[src/rtl/mult_pkg.sv]
// Shared types and default widths for the multiplier result accumulator.
// The top takes its widths as parameters; these are the defaults it uses.
package mult_pkg;

    localparam int SIZE_DEF  = 8;
    localparam int GUARD_DEF = 4;
    localparam int LEN_W_DEF = 8;
    localparam int ACC_W     = 2*SIZE_DEF + GUARD_DEF;

    typedef enum logic [1:0] {
        IDLE,
        ACCUM,
        DONE
    } state_t;

endpackage

[src/rtl/mult_accum_rise_detect.sv]
// Rising-edge detector for a level "done" flag.
// o_rise is high in the first cycle i_d is seen high.
module rise_detect (
    input  logic i_clk,
    input  logic i_rst,
    input  logic i_d,
    output logic o_rise
);

    logic r_prev;

    always_ff @(posedge i_clk or posedge i_rst) begin
        if (i_rst) r_prev <= 1'b0;
        else       r_prev <= i_d;
    end

    assign o_rise = i_d & ~r_prev;

endmodule

[src/rtl/mult_accum.sv]
// Sums groups of LEN multiplier products and hands each finished sum out over
// a valid/ready handshake, holding off the operand source while a sum is stalled.
module mult_accum
    import mult_pkg::*;
#(
    parameter int size  = SIZE_DEF,
    parameter int GUARD = GUARD_DEF,
    parameter int LEN_W = LEN_W_DEF
) (
    input  logic                    CLOCK,
    input  logic                    RESET,
    input  logic                    CLEAR,
    input  logic                    END_MULT,
    input  logic [2*size-1:0]       S,
    input  logic [LEN_W-1:0]        LEN,
    output logic [2*size+GUARD-1:0] ACC,
    output logic                    ACC_VALID,
    input  logic                    ACC_READY,
    output logic                    HOLD_START,
    output logic                    BUSY,
    output logic                    OVERFLOW,
    output logic                    DROPPED
);

    localparam int W_ACC = 2*size + GUARD;
    localparam int W_SUM = W_ACC + 1;

    state_t            r_state, w_state_nxt;
    logic [W_ACC-1:0]  r_acc, w_acc_nxt;
    logic [LEN_W-1:0]  r_len, w_len_nxt;
    logic [LEN_W-1:0]  r_cnt, w_cnt_nxt;
    logic [LEN_W-1:0]  w_cnt_inc, w_len_eff;
    logic              r_ovf, w_ovf_nxt;
    logic              r_drop, w_drop_nxt;
    logic              r_valid, r_hold, r_busy;
    logic              w_evt, w_start;
    logic [W_SUM-1:0]  w_sum;

    rise_detect u_rise (
        .i_clk  (CLOCK),
        .i_rst  (RESET),
        .i_d    (END_MULT),
        .o_rise (w_evt)
    );

    assign w_len_eff = (LEN == '0) ? LEN_W'(1) : LEN;
    assign w_cnt_inc = r_cnt + 1'b1;
    assign w_sum     = {1'b0, r_acc} + W_SUM'(S);

    always_comb begin
        // NOTE: every signal driven here gets a default first, so no path can infer a latch.
        w_state_nxt = r_state;
        w_acc_nxt   = r_acc;
        w_len_nxt   = r_len;
        w_cnt_nxt   = r_cnt;
        w_ovf_nxt   = r_ovf;
        w_drop_nxt  = r_drop;
        w_start     = 1'b0;

        case (r_state)
            IDLE:  w_start = w_evt;
            ACCUM: begin
                if (w_evt) begin
                    w_acc_nxt = w_sum[W_ACC-1:0];
                    w_ovf_nxt = r_ovf | w_sum[W_ACC];
                    w_cnt_nxt = w_cnt_inc;
                    if (w_cnt_inc == r_len) w_state_nxt = DONE;
                end
            end
            DONE: begin
                // A product arriving with the handshake opens the next group.
                if (ACC_READY) begin
                    w_state_nxt = IDLE;
                    w_start     = w_evt;
                end else if (w_evt) begin
                    w_drop_nxt = 1'b1;
                end
            end
            default: w_state_nxt = IDLE;
        endcase

        if (w_start) begin
            w_acc_nxt   = W_ACC'(S);
            w_len_nxt   = w_len_eff;
            w_cnt_nxt   = LEN_W'(1);
            w_state_nxt = (w_len_eff == LEN_W'(1)) ? DONE : ACCUM;
        end

        if (CLEAR) begin
            w_state_nxt = IDLE;
            w_acc_nxt   = '0;
            w_cnt_nxt   = '0;
            w_ovf_nxt   = 1'b0;
            w_drop_nxt  = 1'b0;
        end
    end

    always_ff @(posedge CLOCK or posedge RESET) begin
        if (RESET) begin
            r_state <= IDLE;
            r_acc   <= '0;
            r_len   <= '0;
            r_cnt   <= '0;
            r_ovf   <= 1'b0;
            r_drop  <= 1'b0;
            r_valid <= 1'b0;
            r_hold  <= 1'b0;
            r_busy  <= 1'b0;
        end else begin
            // NOTE: non-blocking assignments so every flop here samples pre-edge values.
            r_state <= w_state_nxt;
            r_acc   <= w_acc_nxt;
            r_len   <= w_len_nxt;
            r_cnt   <= w_cnt_nxt;
            r_ovf   <= w_ovf_nxt;
            r_drop  <= w_drop_nxt;
            r_valid <= (w_state_nxt == DONE);
            r_hold  <= (w_state_nxt == DONE);
            r_busy  <= (w_state_nxt == ACCUM);
        end
    end

    assign ACC        = r_acc;
    assign ACC_VALID  = r_valid;
    assign HOLD_START = r_hold;
    assign BUSY       = r_busy;
    assign OVERFLOW   = r_ovf;
    assign DROPPED    = r_drop;

endmodule

[config.mk]
export PLATFORM = ihp-sg13g2
export DESIGN_NAME = mult_accum
export DESIGN_NICKNAME = d
export VERILOG_FILES = /design/src/rtl/mult_pkg.sv /design/src/rtl/mult_accum_rise_detect.sv /design/src/rtl/mult_accum.sv
export SDC_FILE = /design/constraint.sdc
export NUM_CORES = 1
export LEC_CHECK = 0
export CAP_MARGIN = 20
export CORE_MARGIN = 24
export CORE_UTILIZATION = 62
export CTS_CLUSTER_DIAMETER = 200
export CTS_CLUSTER_SIZE = 5
export DETAILED_ROUTE_END_ITERATION = 16
export DONT_BUFFER_PORTS = 1
export GPL_TIMING_DRIVEN = 0
export PLACE_DENSITY = 0.8
export REMOVE_ABC_BUFFERS = 1
export SETUP_SLACK_MARGIN = 0.15
export SYNTH_ARGS = -nofsm -noshare
export SYNTH_HDL_FRONTEND = slang
export SYNTH_HIERARCHICAL = 1
export SYNTH_SLANG_ARGS = --single-unit
[constraint.sdc]
create_clock -name CLOCK -period 3.6 [get_ports CLOCK]
set_input_delay 0.18 -clock CLOCK [delete_from_list [all_inputs] [get_ports CLOCK]]
set_output_delay 0.18 -clock CLOCK [all_outputs]
set_load 0.02 [all_outputs]
Word level (Yosys, flattened, before mapping)
Cells that the tools add are included.
{"block": "word_totals", "ff_bits": 43, "in_bits": 29, "output_inout_bits": 25, "wordCells": 56}
{"block": "op_classes", "muxes": 25, "n_bitwise": 3, "n_reduce_logical": 10, "addsub": 2, "eq_ne": 7}
{"cell": "2-to-1 mux 20 bit", "n": 4}
{"cell": "2-to-1 mux 8 bit", "n": 5}
{"cell": "adder 20 x 16 -> 21 bit", "n": 1}
{"cell": "2-to-1 mux 2 bit", "n": 6}
{"cell": "adder 8 x 1 -> 8 bit, second input constant", "n": 1}
{"cell": "== test 8 x 1 -> 1 bit, second input constant", "n": 1}
{"cell": "== test 8 bit", "n": 1}
{"cell": "zero test 8 bit", "n": 1}
{"cell": "2-to-1 mux 1 bit", "n": 8}
{"cell": "case mux 2 bit (3 select lines)", "n": 1}
{"cell": "nonzero test 2 bit", "n": 3}
{"cell": "nonzero test 3 bit", "n": 2}
{"cell": "== test 2 x 1 -> 1 bit, second input constant", "n": 2}
{"cell": "== test 2 bit, second input constant", "n": 2}
{"cell": "AND reduction 2 bit", "n": 2}
{"cell": "AND reduction 3 bit", "n": 1}
{"cell": "zero test 2 bit", "n": 1}
{"cell": "!= test 2 bit, second input constant", "n": 1}
{"cell": "case mux 1 bit (2 select lines)", "n": 1}
{"cell": "bitwise AND 1 bit", "n": 1}
{"cell": "NOT 1 bit", "n": 1}
{"cell": "bitwise OR 1 bit", "n": 1}

Logic depth before layout (Yosys ltp)
Gate-level depths: netlist (run 1).
{"block": "depth", "depth_word": 8, "ltp_mapped": 13, "depth_no_buf": 10}

Modules after synthesis
Netlist (run 1), hierarchy kept.
{"module": "mult_accum", "cells_each": 422, "instances": 1, "area_each_um2": 5792.7}
{"module": "rise_detect", "cells_each": 3, "instances": 1, "area_each_um2": 67.1}

Worst setup path before layout (run 1)
No wires, ideal clock.
{"block": "synth_path", "kind": "register to register", "from": "register r_acc[0] (netlist: ACC[0])", "to": "register r_acc[18] (netlist: ACC[18])", "setup_slack_ps": 1740, "n_path_buf": 2, "arrival_ps": 1743, "synth_period_minus_slack_ps": 1860, "t_required_ps": 3482, "stages_incl_launch_ff": 13, "setup_ps": 118, "cell_sequence": "dfrbpq_1 > nand2_2 > o21ai_1 > a21o_1 > buf_8 > and4_2 > o21ai_1 > a22oi_1 > nand4_1 > nand4_1 > buf_4 > nand4_1 > mux2_1"}
{"block": "synth_between", "elab_chain_cells": 5}
{"item": "from (decl)", "line_no": "mult_accum.sv:29", "rtl": "logic [W_ACC-1:0] r_acc, w_acc_nxt;"}
{"item": "from (signal assigned)", "line_no": "mult_accum.sv:112", "rtl": "r_acc <= w_acc_nxt;"}
{"item": "adder 20 x 16 -> 21 bit", "line_no": "mult_accum.sv:48", "rtl": "assign w_sum = {1'b0, r_acc} + W_SUM'(S);"}
{"item": "2-to-1 mux 20 bit", "line_no": "mult_accum.sv:63", "rtl": "if (w_evt) begin"}
{"item": "2-to-1 mux 20 bit", "line_no": "mult_accum.sv:60", "rtl": "case (r_state)"}
{"item": "2-to-1 mux 20 bit", "line_no": "mult_accum.sv:82", "rtl": "if (w_start) begin"}
{"item": "2-to-1 mux 20 bit", "line_no": "mult_accum.sv:89", "rtl": "if (CLEAR) begin"}
No other way between the ends. The select of a mux whose other input is x is not followed.
A chain may end at the register's enable or synchronous reset.

Final worst setup path (run 1)
{"block": "layout_path", "from": "register r_acc[4] (netlist: ACC[4])", "to": "register r_acc[18] (netlist: ACC[18])"}
Same word-level chain as after synthesis.

==> flow_summary.yaml, run 1 <==
routing:
  drcViolationCount: 0
  dr.pass1.iters: 4
  wl_um: 11350
  vias: 2883
  wire_per_inst_um: 25.90
  drt_iter0_markers: 195
  viasPerCell: 6.582
  ant_nets: 0
floorplan:
  ioPinCount: 54
  die_area_um2: 21090
  initial_core_util_pct: 63.96
  fp.coreArea_um2: 9163
  rows: 25
  die_x_um: 145.2
  fp.dieH_um: 145.2
  well_tap_count: 0
pwr:
  power.density_nw_per_um2: 182.8
  irDropWorstVdd_uv: 1249
  p_leak_nw: 229.8
  power.total_mw: 1.075
placement:
  gp_congestion: 0.4974
  dp_hpwl_um: 8680
  io_buffers: 0
  preCtsSetupSlack_ps: 1465
critical_path:
  cp_common_cell: "nand4_1"
  cp-start-kind: "flip-flop"
  crit_buf_inv: 2
  crit_path_end_kind: "flip-flop"
  crit_chain: "buf_1, buf_1, nor3_1, o21ai_1, and2_1, and4_2, o21ai_1, a22oi_1, nand4_1, nand4_1, nand4_1, mux2_1"
  cpMaxStageDelayCell: "dfrbpq_1"
  crit_type: "flip-flop to flip-flop"
  worstPathArrival_ps: 2270
  critPathMaxStageDelay_ps: 260
  cp.required_ps: 3710
  critPathMaxFanout: 8
  crit_family: "simple AND/OR/NAND/NOR gates"
sta:
  layout_setup_ws_ps: 1437
  tns_ps: 0
  rsz0062_at_grt: "no"
  period_share_pct: 60.07
  hold_violations: 0
  finalClockSkew_ps: 8.480
  max_freq_ghz: 0.4624
  holdWs_ps: 1.618
  period_minus_slack_ps: 2163
  fanout_violations: 0
  setup_viol: 0
  max_slew_margin_pct: 86.10
  worst_pin_slew_ps: 348.5
  finalMaxSlewViolations: 0
synth:
  netlist_area_um2: 5861
  yosysWarnings: 4
  syn_inst: 425
  ys_types: 33
  yosys-top-cells-count: "nor2_1 (56), o21ai_1 (43), dfrbpq_1 (41)"
  synth_seq_cells: 41
  yosysMostFrequentCell: "nor2_1"
  yosysTopAreaCellShare_pct: 34.28
  synth_top_cell_by_area: "dfrbpq_1"
  avgSynthCellArea_um2: 13.79
  synthTopCellsByArea: "dfrbpq_1 (34%), mux2_1 (8.4%), nor2_1 (6.9%)"
  yosysSeqAreaShare_pct: 34.28
  ys.flop_type: "dfrbpq_1"
grt:
  grt_usage_pct: 7.365
  grt_pass1_vias: 2898
  grt_pass1_wl_um: 18370
  grt_max_degree: 25
  overflow: 0
  antenna_found_initial: 0
worst_hold_path:
  min_path_type: "input pin to flip-flop"
clocking:
  cts.sink_count: 41
  cts_tree: "built"
  clock_path_buffers: 2
  clock_latency_ps: 230
  cts_max_level: 3
  clk_pin_slew_ps: 50
  numCtsBuffers: 9
  clockRootBuffer: "buf_4"
  post-cts-setup-buffers: 0
finish:
  drive_above_1_share_pct: 3.196
  area_delta_synth_final_pct: 0.3406
  diodes: 0
  layout.nets: 462
  fin_util_pct: 64.18
outcome:
  outcome: "finished, final reports clean"
flow_run:
  max_cap_violations: 0
## flip-flops by register name, summed over array words and instances, names as in the netlist
name / cells
ACC: 20
r_cnt: 8
r_len: 8
BUSY: 1
DROPPED: 1
HOLD_START: 1
OVERFLOW: 1
u_rise/r_prev: 1
## path summary, 6_finish.rpt
path / from / endpoint / slack, ps / depth (start not counted)
worst max-delay path: ACC[4] / ACC[18] / 1440 / 12
worst min-delay path: CLEAR / ACC[1] / 2 / 1
worst max register to register: ACC[4] / ACC[18] / 1440 / 12
worst min register to register: r_len[7] / r_len[7] / 340 / 1
max in group asynchronous: RESET / r_len[2] / 2670 / 4
min in group asynchronous: RESET / u_rise/r_prev / 80 / 1
## repair_timing
item / in CTS / in global routing
hold buffers: 2 / 2
endpoints found under the hold margin: 3 / 3
gates resized for setup: 0 / 0
## metrics by stage
| step | instances | area (um^2) |
|---|---|---|
| after floorplan | 388 | 5429 |
| after global placement | 388 | 5429 |
| after detailed placement | 418 | 5646 |
| after CTS | 436 | 5848 |
| after global routing | 438 | 5880 |
| final | 438 | 5880 |
## report_power, final
| part | switching [mW] | internal, mW | total (mW) |
|---|---|---|---|
| Sequential | 0.0370 | 0.655 | 0.692 |
| Combinational | 0.0885 | 0.0810 | 0.170 |
| Clock | 0.115 | 0.0978 | 0.213 |
| Total | 0.240 | 0.834 | 1.07 |
## worst register-to-register path: stages (launching register included)
cell and delay (ps):
dfrbpq_1 260, buf_1 150, buf_1 170, nor3_1 80
o21ai_1 130, and2_1 140, and4_2 220, o21ai_1 150
a22oi_1 190, nand4_1 130, nand4_1 150, nand4_1 150
mux2_1 160
## cell usage in the layout (no fill, tap or decap), drive strengths merged
cell type / instances
a21o: 10
a21oi: 29
a221oi: 6
a22oi: 18
and2: 18
and3: 2
and4: 1
buf: 39
dfrbpq: 41
dlygate4sd3: 4
inv: 29
mux2: 27
nand2: 24
nand2b: 12
nand3: 14
nand3b: 1
nand4: 7
nor2: 56
nor2b: 13
nor3: 18
nor4: 3
o21ai: 43
or2: 4
or3: 2
or4: 1
xnor2: 10
xor2: 6
## layout make-up
type                       instances  area [um^2]
fill                             479         3282
timing repair buffer              34        283.0
sequential                        41         2009
multi-input combinational        325         3300
clock inverter                     7        38.10
inverter                          22        119.8
clock buffer                       9        130.6
## routing by layer
metal	share of wire (%)	wire length, um	global-route usage, %
Metal5	0	0	0
Metal4	4.3	491	0.06443
Metal3	43	4905	11.26
Metal2	52	5948	19.05
## kinds of logic after synthesis
| kind of cell | Yosys count | share of synthesized area (%) |
|---|---|---|
| simple gates | 176 | 25.76 |
| compound gates | 106 | 18.23 |
| buf+inv | 59 | 9.413 |
| flops | 41 | 34.28 |
| mux | 27 | 8.360 |
| xor+xnor | 16 | 3.963 |
Power figures use the tool's default switching activity.
==> inputs of run 2 (changes only) <==
--- a/config.mk
+++ b/config.mk
@@ -5,15 +5,16 @@
 export SDC_FILE = /design/constraint.sdc
 export NUM_CORES = 1
 export LEC_CHECK = 0
+export ABC_AREA = 1
 export CAP_MARGIN = 20
 export CORE_MARGIN = 24
-export CORE_UTILIZATION = 62
+export CORE_UTILIZATION = 57
 export CTS_CLUSTER_DIAMETER = 200
 export CTS_CLUSTER_SIZE = 5
 export DETAILED_ROUTE_END_ITERATION = 16
 export DONT_BUFFER_PORTS = 1
 export GPL_TIMING_DRIVEN = 0
-export PLACE_DENSITY = 0.8
+export PLACE_DENSITY = 0.78
 export REMOVE_ABC_BUFFERS = 1
 export SETUP_SLACK_MARGIN = 0.15
 export SYNTH_ARGS = -nofsm -noshare
==> constraint.sdc (replaced) <==
create_clock -name CLOCK -period 1.8 [get_ports CLOCK]
set_input_delay 0.09 -clock CLOCK [delete_from_list [all_inputs] [get_ports CLOCK]]
set_output_delay 0.09 -clock CLOCK [all_outputs]
set_load 0.02 [all_outputs]
==> flow_summary.yaml, run 2 <==
sta:
  max_freq_ghz: 0.5226
  max_slew_margin_pct: 89.42
  rsz0062_at_grt: "yes"
  finalClockSkew_ps: 6.746
  period_share_pct: 106.3
  worst_pin_slew_ps: 265.2
  fanout_violations: 0
  layout_setup_ws_ps: -113.4
  finalMaxSlewViolations: 0
  setup_viol: 7
  hold_violations: 0
  period_minus_slack_ps: 1913
synth:
  synth_top_cell_by_area: "dfrbpq_1"
  ys_types: 29
  yosysWarnings: 4
  synth_seq_cells: 41
  syn_inst: 380
  synthTopCellsByArea: "dfrbpq_1 (41%), o21ai_1 (11%), inv_1 (8.7%)"
  yosysSeqAreaShare_pct: 40.85
  yosysMostFrequentCell: "inv_1"
  ys.flop_type: "dfrbpq_1"
  yosysTopAreaCellShare_pct: 40.85
  avgSynthCellArea_um2: 12.94
  yosys-top-cells-count: "inv_1 (79), o21ai_1 (59), nand2_1 (52)"
  netlist_area_um2: 4917
finish:
  area_delta_synth_final_pct: 23.28
  largest_reg_flops: 20
  final_cell_mix: "inv_1 (84), buf_1 (73), o21ai_1 (59)"
  multi_input_area_um2: 2466
  layout.nets: 519
  fin_util_pct: 75.26
  diodes: 0
  fin_cells: 495
  drive_above_1_share_pct: 15.35
  fin_area_um2: 6062
  regArea_um2: 2018
  layout_commonest_cell: "inv_1"
  n_fill_cell: 353
clocking:
  numCtsBuffers: 9
  cts.sink_count: 41
  cts_tree: "built"
  clock_path_buffers: 2
  cts_max_level: 3
  clockRootBuffer: "buf_4"
  clk_pin_slew_ps: 50
  clock_latency_ps: 230
critical_path:
  cp-start-kind: "flip-flop"
  crit_path_end_kind: "flip-flop"
  worstPathArrival_ps: 2030
  crit_type: "flip-flop to flip-flop"
  cp.required_ps: 1910
  critPathMaxFanout: 3
floorplan:
  fp.coreArea_um2: 8054
  die_x_um: 140.9
  well_tap_count: 0
  die_area_um2: 19850
  initial_core_util_pct: 61.05
  rows: 23
  ioPinCount: 54
  fp.dieH_um: 140.9
placement:
  dp_hpwl_um: 7515
  gp_congestion: 0.5001
  dpl_cell_area_um2: 4993
  io_buffers: 0
  dp.cells: 391
grt:
  overflow: 0
  grt_pass1_wl_um: 17500
  grt_pass1_vias: 2727
  antenna_found_initial: 0
  grt_max_degree: 9
  grt_usage_pct: 7.933
routing:
  ant_nets: 0
  vias: 2961
  drcViolationCount: 0
  wl_um: 11970
  dr.pass1.iters: 4
  wire_per_inst_um: 24.18
  viasPerCell: 5.982
  drt_iter0_markers: 270
pwr:
  p_seq_share_pct: 64.0
  comb_power_share_pct: 16.0
  p_sw_mw: 0.4515
  clkPwrFrac_pct: 20.0
  p_leak_nw: 163.6
  power.density_nw_per_um2: 347.3
  power.internal_mw: 1.653
  irDropWorstVdd_uv: 4570
  switching_share_pct: 21.45
flow_run:
  max_cap_violations: 0
outcome:
  outcome: "finished with violations"
  violations: "negative setup slack"
worst_hold_path:
  min_path_type: "input pin to flip-flop"
-- run 2: cell count changes after synthesis, sizes merged, moves of 17 or more --
cell / before / now
a22oi: 18 / 1
and2: 18 / 1
buf: 37 / 8
inv: 22 / 80
mux2: 27 / 5
nand2: 24 / 67
-- run 2: metal layers --
layer,wire [um],vias to the layer above,track usage [%]
Metal1,-,1442,-
Metal2,6084,1325,21.11
Metal3,4718,188,11.64
Metal4,1115,6,0.1169
Metal5,48,-,0
-- run 2: cell type report --
cell class / count / share of cell area [%]
inverter: 80 / 7.273
multi-input combinational: 251 / 40.68
clock buffer: 9 / 2.155
sequential: 41 / 33.28
clock inverter: 7 / 0.6286
timing repair buffer: 107 / 15.98
-- run 2: kinds of logic after synthesis --
group                     synth area share (%)
muxes                                    1.845
xor gates and xnor gates                 8.856
buffers and inverters                    10.15
AOI/OAI and AO/OA                        14.72
DFF                                      40.85
and+or+nand+nor                          23.58
-- run 2: worst max-delay path, stage by stage (launching register included) --
cell	delay [ps]
dfrbpq_2	240
nand2_2	80
buf_1	70
buf_1	60
buf_1	70
buf_1	70
buf_1	70
buf_1	70
buf_1	70
buf_1	70
buf_2	70
buf_1	60
buf_1	60
buf_1	70
buf_1	70
buf_1	60
buf_1	70
buf_1	70
buf_2	70
buf_2	70
xnor2_1	90
o21ai_1	110
o21ai_1	60
-- run 2: metrics by stage --
| stage | setup TNS, ps | hold WS, ps | setup WS, ps | total power, mW |
|---|---|---|---|---|
| 6_report | -440.1 | 30.87 | -113.4 | 2.105 |
| 5_1_grt | -1655 | 10.33 | -218.0 | 2.201 |
| 4_1_cts | 0 | 7.925 | 102.5 | 2.076 |
| 3_5_place_dp | -6001 | 123.0 | -587.4 | 1.590 |
| 3_3_place_gp | -47890 | 122.9 | -1676 | 1.575 |
| 2_1_floorplan | -13800 | 122.2 | -614.7 | 1.533 |
-- run 2: power by group through the flow --
stage,Clock [mW],Combinational [mW],Sequential (mW)
6_report,0.421,0.336,1.35
3_5_place_dp,0,0.229,1.36
5_1_grt,0.481,0.368,1.35
2_1_floorplan,0,0.183,1.35
3_3_place_gp,0,0.214,1.36
4_1_cts,0.430,0.298,1.35
-- run 2: worst paths after layout --
kind                       cells after the start      from        to  slack [ps]
hold reg to reg                                2  r_cnt[7]  r_cnt[7]         300
setup / recovery                              22    ACC[0]    ACC[1]        -110
max in group asynchronous                      4     RESET  r_cnt[1]        1000
hold / removal                                 3      S[0]    ACC[0]          30
min in group asynchronous                      2     RESET  r_len[1]         180
setup reg to reg                              22    ACC[0]    ACC[1]        -110
-- run 2: timing repair --
action,4_1_cts,5_1_grt
endpoints found under the setup margin,29,22
cloned,0,0
gates resized for setup,20,29
hold buffers,11,0
setup buffers,68,9
endpoints found under the hold margin,15,0
pin swaps,11,13
